## src/rtl/adc_decimator.sv

```systemverilog
// adc_decimator: block-averaging decimator for 12-bit ADC conversions.
// Optional feature macro: ADC_DECIMATOR_SIGNED_EN (offset-binary to two's complement output).
module adc_decimator #(
  parameter int DATA_WIDTH = 12,
  parameter int DECIM_LOG2 = 2,
  parameter int OUT_WIDTH  = 16
) (
  input  logic                  clk,
  input  logic                  rst,
  input  logic                  enable,
  input  logic [DATA_WIDTH-1:0] in_data,
  input  logic                  in_valid,
  output logic [OUT_WIDTH-1:0]  out_data,
  output logic                  out_valid,
  input  logic                  out_ack,
  output logic                  overrun,
  input  logic                  overrun_clr
);

  localparam int AW = DATA_WIDTH + DECIM_LOG2;
  localparam int CW = (DECIM_LOG2 > 0) ? DECIM_LOG2 : 1;
  localparam logic [CW-1:0] CNT_MAX = CW'((1 << DECIM_LOG2) - 1);

  typedef enum logic {
    IDLE  = 1'b0,
    ACCUM = 1'b1
  } state_t;

  state_t               state, state_n;
  logic [AW-1:0]        acc, acc_n;
  logic [CW-1:0]        cnt, cnt_n;
  logic [OUT_WIDTH-1:0] od_n;
  logic                 ov_n;
  logic                 orun_n;

  logic [AW-1:0]         sum;
  logic [DATA_WIDTH-1:0] mean;
  logic [OUT_WIDTH-1:0]  fmt;
  logic                  complete;

  assign sum  = acc + AW'(in_data);
  assign mean = DATA_WIDTH'(sum >> DECIM_LOG2);

`ifdef ADC_DECIMATOR_SIGNED_EN
  // Subtracting midscale is just an MSB flip; the cast sign-extends.
  logic signed [DATA_WIDTH-1:0] off;
  assign off = {~mean[DATA_WIDTH-1], mean[DATA_WIDTH-2:0]};
  assign fmt = OUT_WIDTH'(off);
`else
  // Unsigned mean, zero-extended.
  assign fmt = OUT_WIDTH'(mean);
`endif

  assign complete = (state == ACCUM) && in_valid && (cnt == CNT_MAX);

  // Next-state, accumulator and handshake logic.
  always_comb begin
    state_n = enable ? ACCUM : IDLE;
    acc_n   = acc;
    cnt_n   = cnt;
    od_n    = out_data;
    ov_n    = out_valid;
    orun_n  = overrun;
    unique case (state)
      IDLE: begin
        acc_n = '0;
        cnt_n = '0;
      end
      ACCUM: begin
        if (complete) begin
          acc_n = '0;
          cnt_n = '0;
          od_n  = fmt;
        end else if (in_valid) begin
          acc_n = sum;
          cnt_n = cnt + 1'b1;
        end
      end
      default: begin
        acc_n = '0;
        cnt_n = '0;
      end
    endcase
    if (complete) begin
      ov_n = 1'b1;
    end else if (out_valid && out_ack) begin
      ov_n = 1'b0;
    end
    if (complete && out_valid && !out_ack) begin
      orun_n = 1'b1;
    end else if (overrun_clr) begin
      orun_n = 1'b0;
    end
  end

  // State and datapath registers.
  always_ff @(posedge clk or posedge rst) begin
    if (rst) begin
      state     <= IDLE;
      acc       <= '0;
      cnt       <= '0;
      out_data  <= '0;
      out_valid <= 1'b0;
      overrun   <= 1'b0;
    end else begin
      state     <= state_n;
      acc       <= acc_n;
      cnt       <= cnt_n;
      out_data  <= od_n;
      out_valid <= ov_n;
      overrun   <= orun_n;
    end
  end

endmodule

```

## config.mk

```make
export PLATFORM = ihp-sg13g2
export DESIGN_NAME = adc_decimator
export DESIGN_NICKNAME = d
export VERILOG_FILES = /design/src/rtl/adc_decimator.sv
export SDC_FILE = /design/constraint.sdc
export NUM_CORES = 1
export LEC_CHECK = 0
export BUFFER_PORTS_ARGS = -buffer_cell sg13g2_buf_2
export CORE_UTILIZATION = 51
export CTS_CLUSTER_SIZE = 6
export DETAILED_ROUTE_END_ITERATION = 8
export MAX_ROUTING_LAYER = Metal4
export PLACE_DENSITY = 0.79
export SKIP_LAST_GASP = 1
export SLEW_MARGIN = 10
export SYNTH_ARGS = -nofsm -noshare
export SYNTH_HDL_FRONTEND = slang
export SYNTH_SLANG_ARGS = --single-unit
```

## constraint.sdc

```tcl
create_clock -name clk -period 1.79 [get_ports clk]
set_clock_uncertainty 0.1 [all_clocks]
set_input_delay 0.179 -clock clk [delete_from_list [all_inputs] [get_ports clk]]
set_output_delay 0.179 -clock clk [all_outputs]
set_load 0.02 [all_outputs]
```

==> flow_results.org, run 1 <==
** Run status
- Result of the run :: finished with violations
- The checks that failed: negative setup slack.

** Finish
- 0 antenna diodes ended up in the layout.
- The finished layout holds 300 standard cells, fillers aside.
- Fraction of final layout cells with drive strength greater than 1 :: between 10% and 20%
- Number of nets in the finished design :: between 300 and 400
- Number of fill cells in the layout :: 384
- Once layout is complete, the utilization of the core stands at 62.54%.
- From synthesis to final layout, the design area changed by 16.10%.

** Clock network
- Sink count of the clock tree :: 31
- Htree depth :: 3
- For the worst-skew pair, the clock arrives at the later sink with an insertion delay of 0.22 ns.
- In this run, CTS created clock tree buffers numbering 9.
- CTS tree :: built
- The cell sitting at the root of the clock tree is a sg13g2_buf_4.
- After clock tree synthesis, the clock-pin slew on the worst setup and hold paths is 0.04 ns.
- Bufs on Longest Clock Path :: 2

** Timing
- Final Cycle Share :: 103.4%
- The smallest clock period supported by the final layout is computed as approximately 1.9 ns.
- At the pin with the least slew margin, the transition time is slightly above 0.4 ns.
- Number of max-fanout violations in the final report :: 0
- Number of hold violations in the final report :: 0
- The total count of max-transition violations in the final report was 0.
- Setup violations remaining at the end of the flow were counted as 2.
- In this run the tightest slew margin relative to its limit is 83.83%.
- Setup repair after global routing missed its margin :: yes
- Fin worst setup slack :: -0.06036 ns
- On the final layout, the worst hold slack is 0.05386 ns.
- Fmax :: 0.5404 GHz

** Route
- Detailed routing inserted a total of 1687 vias.
- Total routed wirelength :: about 6000 um
- After detailed routing, the number of remaining DRC violations is 0.
- Routed vias/inst :: 5.623
- Starting DRC count in detailed routing :: between 60 and 70
- The count of nets left with antenna violations once routing finished came out at 0.
- Dividing the detail-routed wire length by the instance count gives 20.12 um.
- Iteration count of the initial detailed-routing pass :: 4

** Pwr
- Combinational logic is responsible for 19.9% of the overall power.
- Power, Total :: 1.827 mW
- Internal power comes to 1.421 mW.
- Power per standard cell area :: about 440 nW/um^2
- In this run the static leakage power is 170.3 nW.
- In this run switching power makes up 22.23% of total power.
- Sw Pwr :: 0.4062 mW
- Worst VDD drop :: 0.003631 V
- Fraction of power consumed by the clock network :: 18.8%
- Registers are responsible for 61.4% of the overall power.

** Floorplan
- The die is 118.4 um tall.
- For this floorplan the total number of well-tap instances is 0.
- The initialized floorplan defines 21 standard-cell rows.
- The floorplan step set the die width to approximately 120 um.
- Count of boundary I/O pins :: 36
- Starting Density :: 53.87%
- The region available for standard cell placement spans approximately 6600 um^2.
- The die covers 14030 um^2.

** Placement
- Buffers added on ports :: 31
- DP Cell Count :: 283
- RD Place Congestion :: 0.5838
- DPL Wire Length :: approximately 4600 um

** Worst setup path
- CP max stage cell :: sg13g2_dfrbpq_1
- The kind of cell with the highest combined delay along the critical path is compound AO/OA/AOI/OAI gates.
- Startpoint types :: flop
- The largest single stage delay on the critical path is 0.18 ns.
- At the worst endpoint, the required time is 1.80 ns.
- The critical path in this run is classified as reg2reg.
- STA classifies the critical path endpoint as a flop.
- The critical path contains buffers and inverters numbering 3 combined.
- Chain of cells forming the critical path :: buf_2, and2_1, a221oi_1, buf_2, o21ai_1, a21o_2, a22oi_1, o21ai_1, nand3_1, xor2_1, buf_1, nor3_1, a21o_1
- Data arrival time of the critical path :: 1.86 ns
- Worst-path maximum fanout :: 5

** Synth
- Proportion of synthesized chip area in sequential cells :: 42.77%
- Among all flip-flop cells after synthesis, the most frequent one is sg13g2_dfrbpq_1.
- Summed over its instances, the top area cell type makes up 42.77% of the synthesized netlist area.
- In the synthesized netlist, the number of instances is 243.
- Total of flip-flops plus latches after synthesis :: 31
- Synth area leader :: sg13g2_dfrbpq_1
- sg13g2_nand2_1 is the most common cell in the netlist.
- In this run the cell area of the synthesized design comes to approximately 3600 um^2.
- Top cells by area in the synthesized netlist :: sg13g2_dfrbpq_1 43%, sg13g2_o21ai_1 7.4%, sg13g2_nand2_1 6.9%, sg13g2_xor2_1 5.7%, sg13g2_a21o_1 5.4%
- Unique masters post-synth :: 27
- For this run, the number of Yosys warnings is 1.
- Cell types with the highest counts after synthesis :: 34 x sg13g2_nand2_1, 31 x sg13g2_dfrbpq_1, 29 x sg13g2_o21ai_1
- Dividing the synthesized area by the synthesized cell count gives 14.61 um^2.

** GRT
- The number of global-route vias before repair came to 1696.
- The number of antenna violations at the first check in global routing is 0.
- The first global-routing pass estimated 9532 um of wire.
- Global route overflow :: 0
- Largest net degree at the start of global routing :: 9
- In the global route stage, overall resource usage came out at under 10%.

** Flow run
- The tool flagged a number of max-cap violations equal to 0.

** Hold path
- Worst hold path class :: in2reg
-- layout by cell type, fill, tap and decap left out, types with 7 or more instances in the layout --
cell type        Yosys  routed
sg13g2_nand2_1      34      34
sg13g2_nor2_1       15      15
sg13g2_buf_1        13      20
sg13g2_nand3_1       8       8
sg13g2_nor3_1        7       7
sg13g2_or2_1         8       8
sg13g2_dfrbpq_1     31      29
sg13g2_a21oi_1       7       7
sg13g2_nand2b_1      8       8
sg13g2_buf_4         0      12
sg13g2_and2_1       11      11
sg13g2_o21ai_1      29      29
sg13g2_a21o_1       15      15
sg13g2_xnor2_1       8       8
sg13g2_xor2_1       14      14
sg13g2_buf_2         1      34
-- worst register-to-register path, stage by stage, from the launching register on --
cell             delay [ns]
sg13g2_dfrbpq_1        0.18
sg13g2_buf_2           0.09
sg13g2_and2_1          0.09
sg13g2_a221oi_1        0.04
sg13g2_buf_2           0.11
sg13g2_o21ai_1         0.10
sg13g2_a21o_2          0.15
sg13g2_a22oi_1         0.10
sg13g2_o21ai_1         0.16
sg13g2_nand3_1         0.18
sg13g2_xor2_1          0.17
sg13g2_buf_1           0.10
sg13g2_nor3_1          0.08
sg13g2_a21o_1          0.09
-- logic make-up after synthesis --
group | count (synthesis) | share of synthesized area (%)
buffers and inverters | 19 | 3.679
flip-flops | 31 | 42.77
XOR/XNOR | 22 | 8.994
AO/OA/AOI/OAI | 59 | 17.21
other | 1 | 0.2044
AND/OR/NAND/NOR | 111 | 27.14
-- layer usage --
metal	part of all wire, %	wire [um]	GRT usage [%]
Metal5	0	0	-
Metal4	1.3	80	0
Metal3	46	2771	10.42
Metal2	53	3184	14.40
-- power groups by stage --
stage	clock network (mW)	registers [mW]	logic [mW]
after CTS	0.353	1.12	0.357
after detailed placement	0	1.13	0.354
after global routing	0.380	1.13	0.407
final	0.343	1.12	0.363
after floorplan	0	1.15	0.217
after global placement	0	1.13	0.349
-- path summary, 6_finish.rpt --
kind / start / to / slack, ns / cells past startpoint
max: acc[1] / acc[10] / -0.06 / 13
max in group asynchronous: rst / out_data[9] / 0.93 / 4
min in group asynchronous: rst / acc[4] / 0.23 / 2
max reg2reg: acc[1] / acc[10] / -0.06 / 13
min reg2reg: out_data[4] / out_data[4] / 0.18 / 2
min: overrun_clr / overrun / 0.05 / 3
-- flip-flops by register name, summed over array words and instances (netlist names) --
name / cells
acc: 14
out_data: 12
cnt: 2
overrun: 1
state: 1
out_valid: 1
-- layout make-up --
cell class                 count  area [um^2]  share of cell area [%]
clock buffer                   9        130.6                   3.169
timing repair buffer          58        513.5                   12.46
tie                            4        29.03                  0.7042
inverter                       5        27.22                  0.6602
multi-input combinational    192         1894                   45.95
clock inverter                 1        5.443                  0.1320
sequential                    31         1522                   36.93
-- metrics by stage --
stage	cell area, um^2	setup WS [ns]	setup TNS [ns]
2_1_floorplan	3573	0.1276	0
3_3_place_gp	3914	0.02676	0
3_5_place_dp	3914	-0.06026	-0.1125
4_1_cts	4066	0.007233	0
5_1_grt	4122	-0.1409	-0.6368
6_report	4122	-0.06036	-0.07757
-- repair_timing --
item	in CTS	in global routing
endpoints found under the setup margin	0	12
endpoints found under the hold margin	1	0
gates resized for setup	0	3
hold buffers	1	0
setup buffers	0	7
No activity file was read; power rests on OpenSTA's default activity.
==> run 2, diff against run 1 <==
--- a/config.mk
+++ b/config.mk
@@ -10,7 +10,7 @@
 export CTS_CLUSTER_SIZE = 6
 export DETAILED_ROUTE_END_ITERATION = 8
 export MAX_ROUTING_LAYER = Metal4
-export PLACE_DENSITY = 0.79
+export PLACE_DENSITY = 0.82
 export SKIP_LAST_GASP = 1
 export SLEW_MARGIN = 10
 export SYNTH_ARGS = -nofsm -noshare
==> run 2 against run 1 <==
The flow now finishes without violations; maximum frequency is 5.2% higher; non-clock buffer count decreased by 5; first-iteration DRC count increased by 21%; sequential share of layout area rose by 0.38 points; critical path type unchanged; critical endpoint unchanged; largest power group unchanged.
==> flow_results.org, run 2 (synthesis results as in run 1) <==
** Pwr
- The internal power was 1.419 mW (-0.16%).
- Combinational fraction of design power :: 19.9% (about the same)
- Leak :: 175.8 nW (+3.3%)
- Sw Pwr :: 0.4110 mW (+1.2%)
- Switching portion of total power :: 22.46% (+0.23 points)
- Worst VDD drop :: 0.003081 V (-15%)
- Fraction of power consumed by the clock network :: 18.7% (about the same)
- Power per standard cell area :: 448.4 nW/um^2 (+1.2%)
- The fraction of power consumed by sequential logic is 61.4% (about the same).

** Clock network
- Bufs on Longest Clock Path :: 2 (unchanged)
- The number of CTS-inserted buffers came to 9 (unchanged).
- Clk root buf :: sg13g2_buf_4
- Sink count of the clock tree :: 31 (unchanged)
- Clock transition at the registers of the reported paths :: 0.04 ns (about the same)
- The level count of the clock H-tree came to 3 (unchanged).
- TritonCTS built the clock tree.
- The worst-skew pair later-pin latency was 0.22 ns (about the same).

** Placement
- DPL Wire Length :: 4715 um (+1.7%)
- Placement-stage cell area :: 3890 um^2 (-0.60%)
- DP Cell Count :: 282 (-0.35%)
- Buffers added on ports :: 31 (unchanged)
- Setup slack after placement :: -0.01717 ns (+0.04308 ns)
- RD Place Congestion :: 0.5800 (-0.65%)

** Finish
- Biggest regs :: acc x14, out_data x12, cnt x2
- The number of fill cells came to 357 (-7.0%).
- Counting flops per register, the top entry is acc.
- The multi-input logic area came to 1907 um^2 (+0.67%).
- Register area :: 1522 um^2 (unchanged)
- The share of cells above drive strength 1 is 16.95% (-0.051 points).
- The library cells used most frequently in the layout, excluding fill and tap cells, are 32 x sg13g2_nand2_1, 32 x sg13g2_buf_2, 29 x sg13g2_o21ai_1, 29 x sg13g2_dfrbpq_1, 19 x sg13g2_buf_1.
- Antenna cell count :: 0 (unchanged)
- The post-layout instance area is 4081 um^2 (-1.0%).
- Number of nets in the finished design :: 314 (-1.6%)
- The area growth from synthesis to layout is 14.92%.
- Final core utilization :: 61.90% (-0.63 points)
- Number of flip-flops under the largest register name :: 14 (unchanged)
- Final non-filler cell total :: 295 (-1.7%)

** Hold path
- The path class of the tightest hold or removal check is in2reg.

** Route
- Starting DRC count in detailed routing :: 81 (+21%)
- The sum of Metal3 wire segment lengths after detailed routing came to 2762 um (-0.32%).
- The number of antenna-violating nets in the routed design is 0 (unchanged).
- The number of vias in the routed layout is 1716 (+1.7%).
- The DRC violations left came to 0 (unchanged).
- Routed vias/inst :: 5.817 (+3.4%)
- Total routed wirelength :: 6187 um (+2.5%)
- Metal4 layer wire length in the routed design :: 112 um (+40%)
- The detailed-route wire length per cell came to 20.97 um (+4.2%).
- Wl on Metal2 :: 3311 um (+4.0%)
- Iteration count of the initial detailed-routing pass :: 4 (unchanged)

** Worst setup path
- Worst-path maximum fanout :: 5 (unchanged)
- The critical path data arrival time came to 1.76 ns (-0.10 ns).
- The worst setup path is launched from a flop.
- By startpoint and endpoint, the worst setup path is classified as reg2reg.
- Critical Path End Type :: flop
- Grouping stages by cell kind, the critical path spends the most delay in compound AO/OA/AOI/OAI gates.
- CP max stage cell :: sg13g2_a221oi_1
- Chain of cells forming the critical path :: and2_1, a221oi_1, o21ai_1, a21o_2, a22oi_1, o21ai_1, nand3_1, xor2_1, a21o_1, a21o_1
- Required time of the critical path :: 1.79 ns (about the same)
- The critical path buffer and inverter count is 0 (-3).
- Delay of the slowest cell on the worst path :: 0.21 ns (+0.03 ns)

** Timing
- Actual transition at the worst max-transition pin :: 0.3738 ns (-0.03172 ns)
- The total count of max-transition violations in the final report is 0 (unchanged).
- Count of final setup violators :: 0 (-2)
- Final critical path time including I/O delays and setup :: 1.759 ns (-0.09133 ns)
- The least setup slack across all paths after layout is 0.03097 ns (+0.09133 ns).
- The max-fanout violation count is 0 (unchanged).
- Fmax :: 0.5685 GHz (+5.2%)
- Setup repair after global routing missed its margin :: yes
- Final Cycle Share :: 98.27% (-5.1 points)
- The number of hold violations in the final report is 0 (unchanged).
- The headroom to the max-slew limit is 85.09% (+1.3 points).

** GRT
- The largest net degree at the start of global routing was 9 (unchanged).
- The number of antenna violations at the first check in global routing was 0 (unchanged).
- Global-route wire length before repair :: 10000 um (+4.9%)
- Global-route total usage across every layer :: 8.971% (+0.49 points)
- Global route overflow :: 0 (unchanged)
- The number of global-route vias before repair was 1719 (+1.4%).

** Floorplan
- The area of the core region was 6592 um^2 (unchanged).
- The area of the die is 14030 um^2 (unchanged).
- Vertical extent of the die :: 118.4 um (unchanged)
- The effective utilization at floorplan was 53.87% (unchanged).
- X dimension of the die :: 118.4 um (unchanged)
- The tap cell instance count came to 0 (unchanged).
- The I/O pin count was 36 (unchanged).
- Row cnt :: 21 (unchanged)

** Flow run
- Max-cap violations :: 0 (unchanged)

** Run status
- The run finished with clean final reports.
## run 2: cell count changes in the layout (fill, tap and decap cells not counted), sizes merged
cell  previous run  this run
buf             66        61
## run 2: final cells by class
class	count	area share [%]
inverters	5	0.6670
repair buffers	53	11.25
multi-input cells	192	46.73
tie cells	4	0.7114
clock buffers	9	3.201
flip-flops and latches	31	37.31
clock inverters	1	0.1334
## run 2: stage by stage
| stage | TNS, ns | power (mW) | hold WS [ns] |
|---|---|---|---|
| final | 0 | 1.830 | 0.04471 |
| after global routing | -0.4562 | 1.927 | 0.04149 |
| after CTS | 0 | 1.836 | 0.03488 |
| after detailed placement | -0.02623 | 1.488 | 0.1718 |
| after global placement | 0 | 1.474 | 0.1701 |
| after floorplan | 0 | 1.370 | 0.1112 |
## run 2: worst register-to-register path, stage delays in order (launching register included)
cell	delay, ns
sg13g2_dfrbpq_2	0.20
sg13g2_and2_1	0.09
sg13g2_a221oi_1	0.21
sg13g2_o21ai_1	0.11
sg13g2_a21o_2	0.18
sg13g2_a22oi_1	0.13
sg13g2_o21ai_1	0.12
sg13g2_nand3_1	0.09
sg13g2_xor2_1	0.17
sg13g2_a21o_1	0.14
sg13g2_a21o_1	0.10
## run 2: path summary, 6_finish.rpt
check                             from  cells past startpoint  slack [ns]          end
hold reg to reg            out_data[1]                      2        0.18  out_data[1]
setup / recovery                acc[0]                     10        0.03      acc[10]
min in group asynchronous          rst                      2        0.20       acc[1]
max in group asynchronous          rst                      4        0.92  out_data[7]
hold / removal             overrun_clr                      3        0.04      overrun
setup reg to reg                acc[0]                     10        0.03      acc[10]
## run 2: power groups by stage
| stage | sequential (mW) | combinational (mW) | clock [mW] |
|---|---|---|---|
| 4_1_cts | 1.12 | 0.360 | 0.354 |
| 3_5_place_dp | 1.13 | 0.356 | 0 |
| 3_3_place_gp | 1.13 | 0.346 | 0 |
| 5_1_grt | 1.13 | 0.405 | 0.388 |
| 2_1_floorplan | 1.15 | 0.217 | 0 |
| 6_report | 1.12 | 0.365 | 0.343 |
## run 2: per-layer routing
layer   GRT usage (%)  part of all wire [%]  vias to the layer above
Metal1              -                     -                      950
Metal2          16.60                    54                      737
Metal3          9.910                    45                       29
Metal4         0.1016                   1.8                        0
Metal5              -                     0                        -
## run 2: timing repair
item | in CTS | in global routing
gates resized for setup | 0 | 7
endpoints found under the setup margin | 0 | 10
endpoints found under the hold margin | 1 | 0
setup buffers | 0 | 2
hold buffers | 1 | 0
